[src/rtl/bip_control_unit.sv]
// bip_control_unit: fetch/decode/exec sequencer driving BIP accumulator, ALU and data-RAM strobes
// Ports: clk, reset (async, active-high), start (run from PC=0 out of IDLE/HALT);
//   prog_addr/prog_data: PROGRAM_MEM address (=PC) and 1-cycle-latency read data;
//   operand: IR[10:0]; sel_a/sel_b/wr_acc/alu_op/wr_ram/rd_ram: datapath controls, EXEC only;
//   busy (FETCH/DECODE/EXEC), halted (HALT), cycle_count (saturating busy-clock count).
module bip_control_unit #(
    parameter int ADDR_W = 11,
    parameter int DATA_W = 16,
    parameter int OP_W   = 5,
    parameter int CNT_W  = 16
) (
    input  logic              clk,
    input  logic              reset,
    input  logic              start,
    output logic [ADDR_W-1:0] prog_addr,
    input  logic [DATA_W-1:0] prog_data,
    output logic [ADDR_W-1:0] operand,
    output logic [1:0]        sel_a,
    output logic              sel_b,
    output logic              wr_acc,
    output logic              alu_op,
    output logic              wr_ram,
    output logic              rd_ram,
    output logic              busy,
    output logic              halted,
    output logic [CNT_W-1:0]  cycle_count
);
    typedef enum logic [2:0] {IDLE, FETCH, DECODE, EXEC, HALT} state_t;
    localparam logic [OP_W-1:0] HLT = 0, STO = 1, LD = 2, LDI = 3, ADD = 4, ADDI = 5, SUB = 6, SUBI = 7;
    state_t state, state_n;
    logic [ADDR_W-1:0] pc;
    logic [DATA_W-1:0] ir;
    logic [OP_W-1:0] op;
    assign op = ir[DATA_W-1 -: OP_W];
    assign prog_addr = pc;
    assign operand = ir[ADDR_W-1:0];
    assign busy = state == FETCH || state == DECODE || state == EXEC;
    assign halted = state == HALT;
    always_comb begin
        state_n = state;
        sel_a = 2'b00;
        sel_b = 1'b0;
        wr_acc = 1'b0;
        alu_op = 1'b0;
        wr_ram = 1'b0;
        rd_ram = 1'b0;
        case (state)
            IDLE, HALT: state_n = start ? FETCH : state;
            FETCH: state_n = DECODE;
            DECODE: state_n = EXEC;
            EXEC: begin
                state_n = op == HLT ? HALT : FETCH;
                case (op)
                    STO: wr_ram = 1'b1;
                    LD: begin
                        rd_ram = 1'b1;
                        wr_acc = 1'b1;
                    end
                    LDI: begin
                        sel_a = 2'b01;
                        wr_acc = 1'b1;
                    end
                    ADD, ADDI, SUB, SUBI: begin
                        rd_ram = op == ADD || op == SUB;
                        sel_b = op == ADDI || op == SUBI;
                        alu_op = op == SUB || op == SUBI;
                        sel_a = 2'b10;
                        wr_acc = 1'b1;
                    end
                    default: ;
                endcase
            end
            default: state_n = IDLE;
        endcase
    end
    always_ff @(posedge clk or posedge reset) begin
        if (reset) begin
            state <= IDLE;
            pc <= '0;
            ir <= '0;
            cycle_count <= '0;
        end else begin
            state <= state_n;
            if (state == DECODE) ir <= prog_data;
            if (state == EXEC && op != HLT) pc <= pc + ADDR_W'(1);
            else if (halted && start) pc <= '0;
            if (halted && start) cycle_count <= '0;
            else if (busy && !(&cycle_count)) cycle_count <= cycle_count + CNT_W'(1);
        end
    end
endmodule

[config.mk]
export PLATFORM = ihp-sg13g2
export DESIGN_NAME = bip_control_unit
export DESIGN_NICKNAME = d
export VERILOG_FILES = /design/src/rtl/bip_control_unit.sv
export SDC_FILE = /design/constraint.sdc
export NUM_CORES = 1
export LEC_CHECK = 0
export ABC_AREA = 1
export BUFFER_PORTS_ARGS = -buffer_cell sg13g2_buf_2
export CORE_ASPECT_RATIO = 0.75
export CORE_UTILIZATION = 57
export DETAILED_ROUTE_END_ITERATION = 16
export PLACE_DENSITY_LB_ADDON = 0.12
export SYNTH_ARGS = -nofsm -noshare
export SYNTH_HDL_FRONTEND = slang
export SYNTH_SLANG_ARGS = --single-unit
[constraint.sdc]
create_clock -name clk -period 3.68 [get_ports clk]
set_input_delay 1.104 -clock clk [delete_from_list [all_inputs] [get_ports clk]]
set_output_delay 1.104 -clock clk [all_outputs]
set_load 0.005 [all_outputs]
---- After elaboration in Yosys (flattened, before gate mapping) ----
Index checks and enable logic that the tools add are counted.
storage, ports and cells
  bits in registers ....................... 46
operators by class
  add/sub/neg operators ................... 2
  eq/ne operators ......................... 12
  multiplexer cells ....................... 19
  reductions and logical operators ........ 18
operator list
  operator                 count
  $mux W16                 2
  $mux W11                 2
  $eq A5 B3 Y1 const B     4
  $add A16 B1 Y16 const B  1
  $reduce_and A16 Y1       1
  $pmux W3 S4              1
  $add A11 B1 Y11 const B  1
  $eq A5 B2 Y1 const B     2
  $mux W1                  9
  $eq A3 B2 Y1 const B     2
  $mux W3                  2
  $reduce_or A6 Y1         1
  $eq A5 B1 Y1 const B     1
  $logic_not A5 Y1         1
  $logic_or A1 B1 Y1       5
  $reduce_bool A5 Y1       1
  $pmux W2 S2              1
  $reduce_bool A2 Y1       2
  $reduce_or A4 Y1         1
  $eq A3 B1 Y1 const B     1
  $eq A3 B3 Y1 const B     1
  $logic_and A1 B1 Y1      3
  $logic_not A3 Y1         1
  $mux W2                  1
  other kinds (4)          4

---- Longest topological paths before layout ----
Gate-level depths: netlist of run 1.
  depth after elaboration ................. 6
  depth in mapped cells ................... 14
  depth with buffers taken out ............ 14

---- Worst setup path after synthesis of run 1 ----
OpenSTA, ideal clock, no wires.
  path type ............................... register -> output
  start point ............................. register state[0]
  end point ............................... output port rd_ram
  arrival time ............................ 0.817 ns
  data required time ...................... 2.576 ns
  path slack .............................. 1.759 ns
  stages on the path, launching flop included .. 8
  buffers on the path ..................... 0
  path through ............................ dfrbpq_1 -> inv_1 -> nor3_1 -> inv_1 -> nor2_1 -> nand3_1 -> o21ai_1 -> and2_1
on the way
  longest elaborated chain between the ends .. 2
RTL lines
  what                    RTL line  source
  start, declared         30        state_t state, state_n;
  start signal, assigned  83        state <= state_n;
  $eq A3 B2 Y1            47        case (state)
  $mux W1                 47
  end, declared           23        output logic rd_ram,
Every way passes these cells.

---- Final worst setup path of run 1 ----
Same ends and word-level chain as after synthesis.

==> run_results.csv, run 1 <==
group,metric,value,unit
global_routing,grt_max_degree,9,
min_path,min_to,"prog_addr[10]$_DFFE_PP0P_",
sta,final-max-slew-violation-count,0,
cts,cts.clk_slew.worst_paths,40,ps
routing,drcViolationCount,0,
finish,stdcell_area,0.00480,mm²
global_routing,first_global_vias,1904,
placed_design,globalplace.congestion,0.510,
worst_setup_path,cp_data_required_time,2580,ps
power,pwr-share-seq,59.9,%
die,io-pin-count,66,
synth,synthesis.area_per_instance,15.9,µm²
global_routing,track_usage,6.86,%
power,pwr-share-comb,28.9,%
sta,slew-limit-headroom,88.9,%
sta,final_hold_viol_count,0,
worst_setup_path,worstSetupStartpointType,"flop",
run_status,status,"completed",
synth,synth.cell_area,0.00412,mm²
die,die_area,0.0145,mm²
sta,final-setup-viol-count,0,
finish,final_layout_size_suffix_gt1_share,24.2,%
finish,insertedDiodeCount,0,
sta,unrepaired_setup_endpoints_after_global_routing,"no",
placed_design,detailedPlace.worstSlack,1470,ps
routing,postRouteWirelength,6910,µm
placed_design,io_buffer_count,65,
sta,worstMarginPinSlew,277,ps
min_path,min-delay-path-class,"reg -> reg",
cts,cts_hold_bufs,0,
finish,area_delta_synth_final,16.5,%
worst_setup_path,critPathCaptureType,"output pin",
cts,htreeDepth,3,
die,placeableCoreArea,0.00700,mm²
power,peakVddDrop,3.61,mV
worst_setup_path,r2r-start,"cycle_count[1]$_DFFE_PP0P_",
worst_setup_path,worstRegToRegCells,12,
global_routing,global_route.overflow_total,0,
sta,max_clock_freq,424,MHz
die,initial_core_util,58.9,%
placed_design,detailed_place.area,0.00466,mm²
routing,routed_wire_length_per_instance,20.9,µm
synth,syn-instance-count,259,
synth,yosys_warnings,1,
routing,vias,1828,
routing,antenna_violating_nets_post_route,0,
synth,synth_fp_nets,278,
die,die_w,133,µm
power,p_per_area,366,mW/mm²
cts,tritoncts,"done",
worst_setup_path,worst-endpoint-arrival,1260,ps
sta,final_critical_path_setup_slack,1320,ps
power,power.share.switching,25.6,%
cts,cts-root-buf,"buf_4",
min_path,worst_hold_path.num_cells,1,
sta,skew,8.02,ps
power,share_clk_of_total_power,11.2,%
die,tap-cell-count,0,
cts,clock_path_buffers,2,
sta,drv_fanout,0,
finish,fillerInstances,336,
sta,min_period_over_period,64.1,%
cts,cts_inserted_buffers,9,
sta,final_layout_setup_total_negative_slack,0,ps
routing,detail_route.vias_per_cell,5.52,
global_routing,grt_first_pass_wirelength,11300,µm
synth,yosys.cell_types.count,24,
power,cell_internal_pwr,0.00131,W
min_path,worst_hold_path_startpoint,"prog_addr[10]$_DFFE_PP0P_",
die,fp.dieH,109,µm
placed_design,post-dp-hpwl,5550,µm
global_routing,grt_antenna_before_repair,0,
cts,postCtsResizedCells,0,
flow_run,max_cap_viol_count,0,
sta,holdWs,287,ps
routing,initialDrtViolationCount,76,
routing,drt_pre_antenna_iters,4,
worst_setup_path,setup.reg_to_reg.worst_slack,1480,ps
worst_setup_path,critical_path.max_fanout,4,
cts,clk_latency,230,ps
sta,layout_min_cycle_time,2360,ps
cts,count_of_buffers_added_by_post_cts_timing_repair_for_setup,0,
finish,finalNetCount,350,
worst_setup_path,reg2reg_to,"cycle_count[14]$_DFFE_PP0P_",
synth,ys_seq_elements,46,
die,fp-row-count,19,
power,static-leakage-power,166,nW
synth,seq_area_frac_synth,54.7,%
cts,cts.sinks,46,
worst_setup_path,worstSetupPathType,"reg -> out",
power,total_switching_power,0.000449,W
-- power by group through the flow --
stage          Combinational (W)  Clock [W]  Sequential (W)
4_1_cts                 0.000516   0.000201         0.00105
3_5_place_dp            0.000514          0         0.00106
3_3_place_gp            0.000507          0         0.00106
2_1_floorplan           0.000347          0         0.00104
5_1_grt                 0.000569   0.000222         0.00107
6_report                0.000507   0.000196         0.00105
-- layer usage --
layer   GRT usage, %  routed length [µm]
Metal2          16.7                3570
Metal5             0                   0
Metal4         0.128                 128
Metal3          11.3                3210
-- logic make-up after synthesis --
kind of cell              after synthesis  share of synthesized area (%)
muxes                                  12                           5.28
DFF                                    46                           54.7
AOI/OAI and AO/OA                      29                           6.73
buffers and inverters                  55                           8.67
and+or+nand+nor                       113                           23.2
xor gates and xnor gates                4                           1.41
-- cell type report --
cell class	count	area (µm²)	area share (%)
multi-input cells	158	1510	31.5
clock buffers	9	131	2.72
flip-flops and latches	46	2250	47.0
repair buffers	79	691	14.4
inverters	37	203	4.23
clock inverters	2	10.9	0.227
-- cells in the mapped netlist --
cell type / instances / share of area (%)
a21o_1: 1 / 0.31
a21oi_1: 14 / 3.1
a221oi_1: 1 / 0.35
a22oi_1: 3 / 0.79
and2_1: 1 / 0.22
buf_1: 16 / 2.8
buf_4: 1 / 0.35
buf_8: 1 / 0.57
dfrbpq_1: 46 / 55
inv_1: 36 / 4.8
inv_2: 1 / 0.18
mux2_1: 12 / 5.3
nand2_1: 35 / 6.2
nand2_2: 2 / 0.53
nand2b_1: 4 / 0.88
nand3_1: 23 / 5.1
nand4_1: 10 / 2.6
nor2_1: 27 / 4.8
nor2b_1: 3 / 0.66
nor3_1: 5 / 1.1
nor3_2: 3 / 1.2
o21ai_1: 10 / 2.2
xnor2_1: 2 / 0.70
xor2_1: 2 / 0.70
-- critical path, cell delays in order, from the launching register on --
cell and delay (ps):
dfrbpq_1 210, inv_1 50, nor3_1 180, inv_1 80, nor2_1 60, nand3_1 170, o21ai_1 100, and2_1 110
buf_2 70
-- layout by cell type, fill, tap and decap left out, types with 4 or more instances in the layout --
| cell type | Yosys | layout |
|---|---|---|
| buf_2 | 0 | 65 |
| dfrbpq_1 | 46 | 46 |
| inv_1 | 36 | 38 |
| nand2_1 | 35 | 35 |
| nor2_1 | 27 | 27 |
| nand3_1 | 23 | 23 |
| a21oi_1 | 14 | 14 |
| buf_1 | 16 | 14 |
| mux2_1 | 12 | 12 |
| nand4_1 | 10 | 10 |
| o21ai_1 | 10 | 10 |
| buf_4 | 1 | 9 |
| nor3_1 | 5 | 5 |
| nand2b_1 | 4 | 4 |
-- sequential cells by signal (all words and copies together) (netlist names) --
name	count
prog_addr	11
state	3
cycle_count	16
ir	16
-- worst max path at each step --
| stage | from | end | slack (ps) |
|---|---|---|---|
| 2_1_floorplan | reset | cycle_count[0]$_DFFE_PP0P_ | 1560 |
| 3_3_place_gp | reset | prog_addr[4]$_DFFE_PP0P_ | 1460 |
| 3_5_place_dp | reset | prog_addr[9]$_DFFE_PP0P_ | 1470 |
| 4_1_cts | state[0]$_DFFE_PP0P_ | rd_ram | 1320 |
| 5_1_grt | cycle_count[1]$_DFFE_PP0P_ | cycle_count[14]$_DFFE_PP0P_ | 1180 |
| 6_report | state[0]$_DFFE_PP0P_ | rd_ram | 1320 |
-- per-stage QoR --
| step | std cells | total power [W] | utilization (%) |
|---|---|---|---|
| floorplan | 259 | 0.00139 | - |
| global placement | 320 | 0.00157 | 66.6 |
| detailed placement | 320 | 0.00158 | 66.6 |
| CTS | 331 | 0.00177 | 68.6 |
| global route | 331 | 0.00186 | 68.6 |
| finish | 331 | 0.00175 | 68.6 |
Note: power is estimated with default switching activity, not from simulation.
==> inputs of run 2 (changes only) <==
ABC_AREA = 0   (was 1)
CORE_UTILIZATION = 48   (was 57)
clock period = 1.9 ns   (was 3.68 ns; I/O delays follow)
==> run_results.csv, run 2 <==
group,metric,value,unit
cts,tritoncts,"done",
synth,synth.cell_area,0.00420,mm²
routing,drt_pre_antenna_iters,4,
synth,synth_top_cell_area_share,53.7,%
finish,mostFrequentLayoutCells,"buf_2 (66), dfrbpq_1 (46), o21ai_1 (27), nand3_1 (20), mux2_1 (17)",
worst_setup_path,setup.worst_path.end,"alu_op",
synth,synth_area_leader_cell,"dfrbpq_1",
worst_setup_path,worstSetupStartpointType,"flop",
flow_run,max_cap_viol_count,0,
finish,final-seq-area,0.00225,mm²
synth,yosys.cell_types.count,31,
worst_setup_path,crit_start,"state[2]$_DFFE_PP0P_",
worst_setup_path,cpPeakStageDelay,240,ps
worst_setup_path,worstRegToRegCells,6,
cts,postCtsResizedCells,0,
placed_design,post-dp-hpwl,5850,µm
worst_setup_path,critical_path.max_fanout,8,
sta,final_hold_viol_count,0,
global_routing,grt_antenna_before_repair,0,
routing,postRouteWirelength,7600,µm
cts,cts-root-buf,"buf_4",
worst_setup_path,worst_path_max_delay_cell,"dfrbpq_1",
die,die_area,0.0166,mm²
power,power.share.switching,26.3,%
synth,syn-instance-count,237,
cts,cts_inserted_buffers,9,
sta,final-setup-viol-count,0,
cts,cts.clk_slew.worst_paths,50,ps
global_routing,track_usage,6.35,%
worst_setup_path,worst-endpoint-arrival,1190,ps
power,share_clk_of_total_power,11.3,%
sta,max_clock_freq,569,MHz
die,die_w,143,µm
routing,initialDrtViolationCount,47,
finish,fillerInstances,472,
min_path,min-delay-path-class,"reg -> reg",
placed_design,detailedPlace.worstSlack,338,ps
power,pwr-share-comb,28.5,%
die,io-pin-count,66,
worst_setup_path,worstSetupPathType,"reg -> out",
finish,leading_cell_type_in_the_layout_fill_and_taps_excluded,"buf_2",
worst_setup_path,setup.reg_to_reg.worst_slack,350,ps
worst_setup_path,r2r-start,"cycle_count[2]$_DFFE_PP0P_",
cts,count_of_buffers_added_by_post_cts_timing_repair_for_setup,0,
run_status,status,"completed",
power,cell_internal_pwr,0.00253,W
finish,area_delta_synth_final,16.1,%
placed_design,io_buffer_count,65,
sta,final_critical_path_setup_slack,144,ps
finish,finish.utilization,57.1,%
routing,drcViolationCount,0,
power,pwr-share-seq,60.2,%
synth,yosys_warnings,1,
sta,layout_min_cycle_time,1760,ps
synth,ys_seq_elements,46,
synth,synthesis.area_per_instance,17.7,µm²
finish,insertedDiodeCount,0,
worst_setup_path,crit_path_frequent_cell,"and2_1",
synth,cell_with_the_most_instances_after_synthesis,"dfrbpq_1",
die,initial_core_util,49.2,%
die,fp-row-count,21,
sta,slew-limit-headroom,88.3,%
power,p_per_area,705,mW/mm²
finish,footprint_of_the_multi_input_gates,0.00168,mm²
cts,cts_hold_bufs,0,
finish,finalNetCount,331,
power,peakVddDrop,11.1,mV
power,total_switching_power,0.000904,W
placed_design,globalplace.congestion,0.505,
sta,skew,4.58,ps
power,static-leakage-power,253,nW
cts,htreeDepth,3,
global_routing,grt_first_pass_wirelength,11800,µm
worst_setup_path,cp_data_required_time,1330,ps
global_routing,first_global_vias,1907,
sta,min_period_over_period,92.4,%
synth,ys.flop_type,"dfrbpq_1",
synth,seq_area_frac_synth,53.7,%
synth,synth.cells.most_frequent,"dfrbpq_1 (46), o21ai_1 (27), nand3_1 (20), mux2_1 (17), nand2_1 (16)",
synth,synth_fp_nets,256,
die,placeableCoreArea,0.00853,mm²
finish,stdcell_area,0.00487,mm²
routing,antenna_violating_nets_post_route,0,
synth,ys_top_cells_by_area,"dfrbpq_1 (54%), mux2_1 (7.3%), o21ai_1 (5.8%)",
sta,final-max-slew-violation-count,0,
routing,vias,1827,
finish,final_layout_size_suffix_gt1_share,26.0,%
worst_setup_path,critPathCaptureType,"output pin",
die,fp.dieH,116,µm
power,finalPower,0.00344,W
global_routing,grt_max_degree,9,
die,tap-cell-count,0,
sta,unrepaired_setup_endpoints_after_global_routing,"no",
cts,clock_path_buffers,2,
sta,worstMarginPinSlew,294,ps
min_path,worst_hold_path_startpoint,"prog_addr[10]$_DFFE_PP0P_",
sta,final_layout_setup_total_negative_slack,0,ps
sta,drv_fanout,0,
worst_setup_path,reg2reg_to,"cycle_count[1]$_DFFE_PP0P_",
worst_setup_path,worstPathCellList,"nand3b_1 > nor3_2 > and2_1 > and2_1 > buf_2",
routing,routed_wire_length_per_instance,24.4,µm
routing,detail_route.vias_per_cell,5.86,
global_routing,global_route.overflow_total,0,
cts,cts.sinks,46,
placed_design,detailed_place.area,0.00472,mm²
cts,clk_latency,230,ps
[run 2: cell types whose count changed after synthesis, sizes merged, moves of 5 or more]
cell   delta
nand2    -20
and2      +9
inv      -25
o21ai    +17
mux2      +5
nor2     -12
[run 2: power by group through the flow]
| stage | Combinational [W] | Sequential (W) | Clock (W) |
|---|---|---|---|
| finish | 0.000978 | 0.00207 | 0.000389 |
| global route | 0.00108 | 0.00211 | 0.000439 |
| CTS | 0.000989 | 0.00207 | 0.000399 |
| detailed placement | 0.000989 | 0.00208 | 0 |
| global placement | 0.000969 | 0.00208 | 0 |
| floorplan | 0.000697 | 0.00204 | 0 |
[run 2: logic make-up (layout without fill, tap and decap cells)]
group | count (synthesis) | count (layout) | synth area share, %
AND/OR/NAND/NOR | 93 | 93 | 20.5
multiplexers | 17 | 17 | 7.35
buffers and inverters | 31 | 106 | 6.40
flip-flops | 46 | 46 | 53.7
XOR/XNOR | 6 | 6 | 2.07
AO/OA/AOI/OAI | 44 | 44 | 10.0
[run 2: area by class of cell]
type / instances / area share [%]
Timing Repair Buffer: 83 / 15.0
Clock buffer: 9 / 2.68
Sequential cell: 46 / 46.2
Multi-Input combinational cell: 160 / 34.5
Clock inverter: 2 / 0.223
Inverter: 12 / 1.34
[run 2: worst max-delay path: cells and delay by family (launching register included)]
| kind | cells | cell delay (ps) |
|---|---|---|
| simple gates | 4 | 630 |
| buf+inv | 1 | 70 |
| flops | 1 | 240 |
[run 2: worst min-delay path by stage]
stage	to	depth (start not counted)
6_report	prog_addr[10]$_DFFE_PP0P_	1
5_1_grt	prog_addr[10]$_DFFE_PP0P_	1
3_3_place_gp	prog_addr[10]$_DFFE_PP0P_	1
2_1_floorplan	prog_addr[10]$_DFFE_PP0P_	1
4_1_cts	prog_addr[10]$_DFFE_PP0P_	1
3_5_place_dp	prog_addr[10]$_DFFE_PP0P_	1
[run 2: per-stage QoR]
step	cells	hold WS, ps
floorplan	237	279
CTS	312	298
global placement	301	284
detailed placement	301	288
finish	312	295
global route	312	314
[run 2: per-layer routing]
metal   wire length (µm)  global-route usage [%]  vias up
Metal1                 -                       -     1002
Metal2              4070                    15.3      806
Metal3              3410                    10.5       19
Metal4               126                       0        0
Metal5                 0                       0        -
==> inputs of run 3 (changes only) <==
MAX_ROUTING_LAYER = Metal4   (was default)
==> run_results.csv, run 3 (synthesis results as in run 2) <==
group,metric,value,unit
routing,initialDrtViolationCount,54,
sta,final_layout_setup_total_negative_slack,0,ps
worst_setup_path,worst-endpoint-arrival,1180,ps
sta,drv_fanout,0,
finish,mostFrequentLayoutCells,"buf_2 (66), dfrbpq_1 (46), o21ai_1 (27), nand3_1 (20), mux2_1 (17)",
routing,wl_metal3,3390,µm
sta,slew-limit-headroom,88.0,%
worst_setup_path,critPathCaptureType,"output pin",
placed_design,detailed_place.area,0.00472,mm²
finish,finalNetCount,331,
sta,layout_min_cycle_time,1750,ps
worst_setup_path,reg2reg_to,"cycle_count[1]$_DFFE_PP0P_",
routing,routed_wire_length_per_instance,24.4,µm
worst_setup_path,worstSetupPathType,"reg -> out",
finish,stdcell_area,0.00487,mm²
sta,worstMarginPinSlew,300,ps
routing,antenna_violating_nets_post_route,0,
power,total_switching_power,0.000903,W
routing,drt_pre_antenna_iters,4,
power,p_per_area,705,mW/mm²
power,pwr-share-seq,60.2,%
die,die_w,143,µm
global_routing,grt_antenna_before_repair,0,
die,initial_core_util,49.2,%
global_routing,global_route.overflow_total,0,
min_path,worst_hold_path.num_cells,1,
flow_run,max_cap_viol_count,0,
worst_setup_path,cpPeakStageDelay,240,ps
global_routing,grt_first_pass_wirelength,11800,µm
power,static-leakage-power,253,nW
global_routing,track_usage,8.70,%
cts,cts.clk_slew.worst_paths,50,ps
die,placeableCoreArea,0.00853,mm²
power,cell_internal_pwr,0.00253,W
sta,final-max-slew-violation-count,0,
min_path,worst_hold_path_startpoint,"prog_addr[10]$_DFFE_PP0P_",
sta,min_period_over_period,91.9,%
cts,cts.sinks,46,
cts,clk_latency,240,ps
die,io-pin-count,66,
worst_setup_path,setup.reg_to_reg.worst_slack,340,ps
worst_setup_path,worstSetupStartpointType,"flop",
cts,cts-root-buf,"buf_4",
routing,postRouteWirelength,7620,µm
worst_setup_path,crit_path_frequent_cell,"and2_1",
min_path,min_to,"prog_addr[10]$_DFFE_PP0P_",
sta,unrepaired_setup_endpoints_after_global_routing,"no",
sta,max_clock_freq,572,MHz
global_routing,first_global_vias,1917,
worst_setup_path,critical_path.max_fanout,8,
cts,clock_path_buffers,2,
finish,fillerInstances,472,
worst_setup_path,worstPathCellList,"nand3b_1 > nor3_2 > and2_1 > and2_1 > buf_2",
routing,route.layer.metal2.wl,4150,µm
routing,detail_route.vias_per_cell,5.88,
run_status,status,"completed",
routing,metal4WireLength,85,µm
cts,tritoncts,"done",
cts,cts_inserted_buffers,9,
worst_setup_path,worstRegToRegCells,6,
finish,insertedDiodeCount,0,
routing,drcViolationCount,0,
finish,leading_cell_type_in_the_layout_fill_and_taps_excluded,"buf_2",
placed_design,globalplace.congestion,0.625,
placed_design,post-dp-hpwl,5850,µm
die,tap-cell-count,0,
power,pwr-share-comb,28.5,%
sta,final-setup-viol-count,0,
global_routing,grt_max_degree,9,
worst_setup_path,r2r-start,"cycle_count[2]$_DFFE_PP0P_",
worst_setup_path,worst_path_max_delay_cell,"dfrbpq_1",
sta,skew,3.65,ps
finish,area_delta_synth_final,16.1,%
min_path,min-delay-path-class,"reg -> reg",
sta,final_hold_viol_count,0,
die,fp-row-count,21,
die,fp.dieH,116,µm
power,power.share.switching,26.3,%
power,share_clk_of_total_power,11.3,%
die,die_area,0.0166,mm²
worst_setup_path,cp_data_required_time,1330,ps
cts,count_of_buffers_added_by_post_cts_timing_repair_for_setup,0,
placed_design,io_buffer_count,65,
cts,htreeDepth,3,
finish,final_layout_size_suffix_gt1_share,26.0,%
power,peakVddDrop,11.1,mV
routing,vias,1834,
-- run 3: cell counts in the layout (fill, tap and decap cells not counted) --
Identical to the previous run, type by type.
-- run 3: power groups by stage --
stage	Clock (W)	Sequential, W	Combinational, W
2_1_floorplan	0	0.00204	0.000697
3_3_place_gp	0	0.00208	0.000969
3_5_place_dp	0	0.00208	0.000989
4_1_cts	0.000399	0.00207	0.000989
5_1_grt	0.000438	0.00211	0.00108
6_report	0.000390	0.00207	0.000978
-- run 3: through the flow --
stage          hold slack (ps)  total power, W  setup WS (ps)  std cells  utilization [%]
3_5_place_dp               288         0.00307            338        301             55.4
6_report                   295         0.00343            153        312             57.1
4_1_cts                    298         0.00346           65.9        312             57.0
2_1_floorplan              279         0.00274            319        237                -
5_1_grt                    314         0.00363           67.4        312             57.1
3_3_place_gp               284         0.00305            401        301             55.4
-- run 3: area by class of cell --
class | count | area, µm² | area share (%)
clock inverters | 2 | 10.9 | 0.223
repair buffers | 83 | 729 | 15.0
clock buffers | 9 | 131 | 2.68
multi-input cells | 160 | 1680 | 34.5
inverters | 12 | 65.3 | 1.34
flip-flops and latches | 46 | 2250 | 46.2
-- run 3: how the worst max path moves through the flow --
| stage | end | slack (ps) | startpoint | cells after the start |
|---|---|---|---|---|
| floorplan | cycle_count[0]$_DFFE_PP0P_ | 320 | reset | 1 |
| global placement | sel_b | 400 | state[2]$_DFFE_PP0P_ | 5 |
| detailed placement | alu_op | 340 | state[2]$_DFFE_PP0P_ | 5 |
| CTS | alu_op | 70 | state[2]$_DFFE_PP0P_ | 5 |
| global route | wr_ram | 70 | state[2]$_DFFE_PP0P_ | 5 |
| finish | alu_op | 150 | state[2]$_DFFE_PP0P_ | 5 |
-- run 3: critical path, delay by kind of cell, from the launching register on --
kind,cells,cell delay (ps)
AND/OR/NAND/NOR,4,630
buffers and inverters,1,70
flip-flops,1,240
-- run 3: layer usage --
layer   global-route usage, %  up-vias  share of wire (%)
Metal5                      -        -                  0
Metal4                      0        0                1.1
Metal3                   10.5       16                 44
Metal1                      -     1001                  -
Metal2                   15.2      817                 54
-- run 3: timing repair --
| action | 4_1_cts | 5_1_grt |
|---|---|---|
| endpoints found under the setup margin | 0 | 4 |
| hold buffers | 0 | 0 |
| gates resized for setup | 0 | 1 |
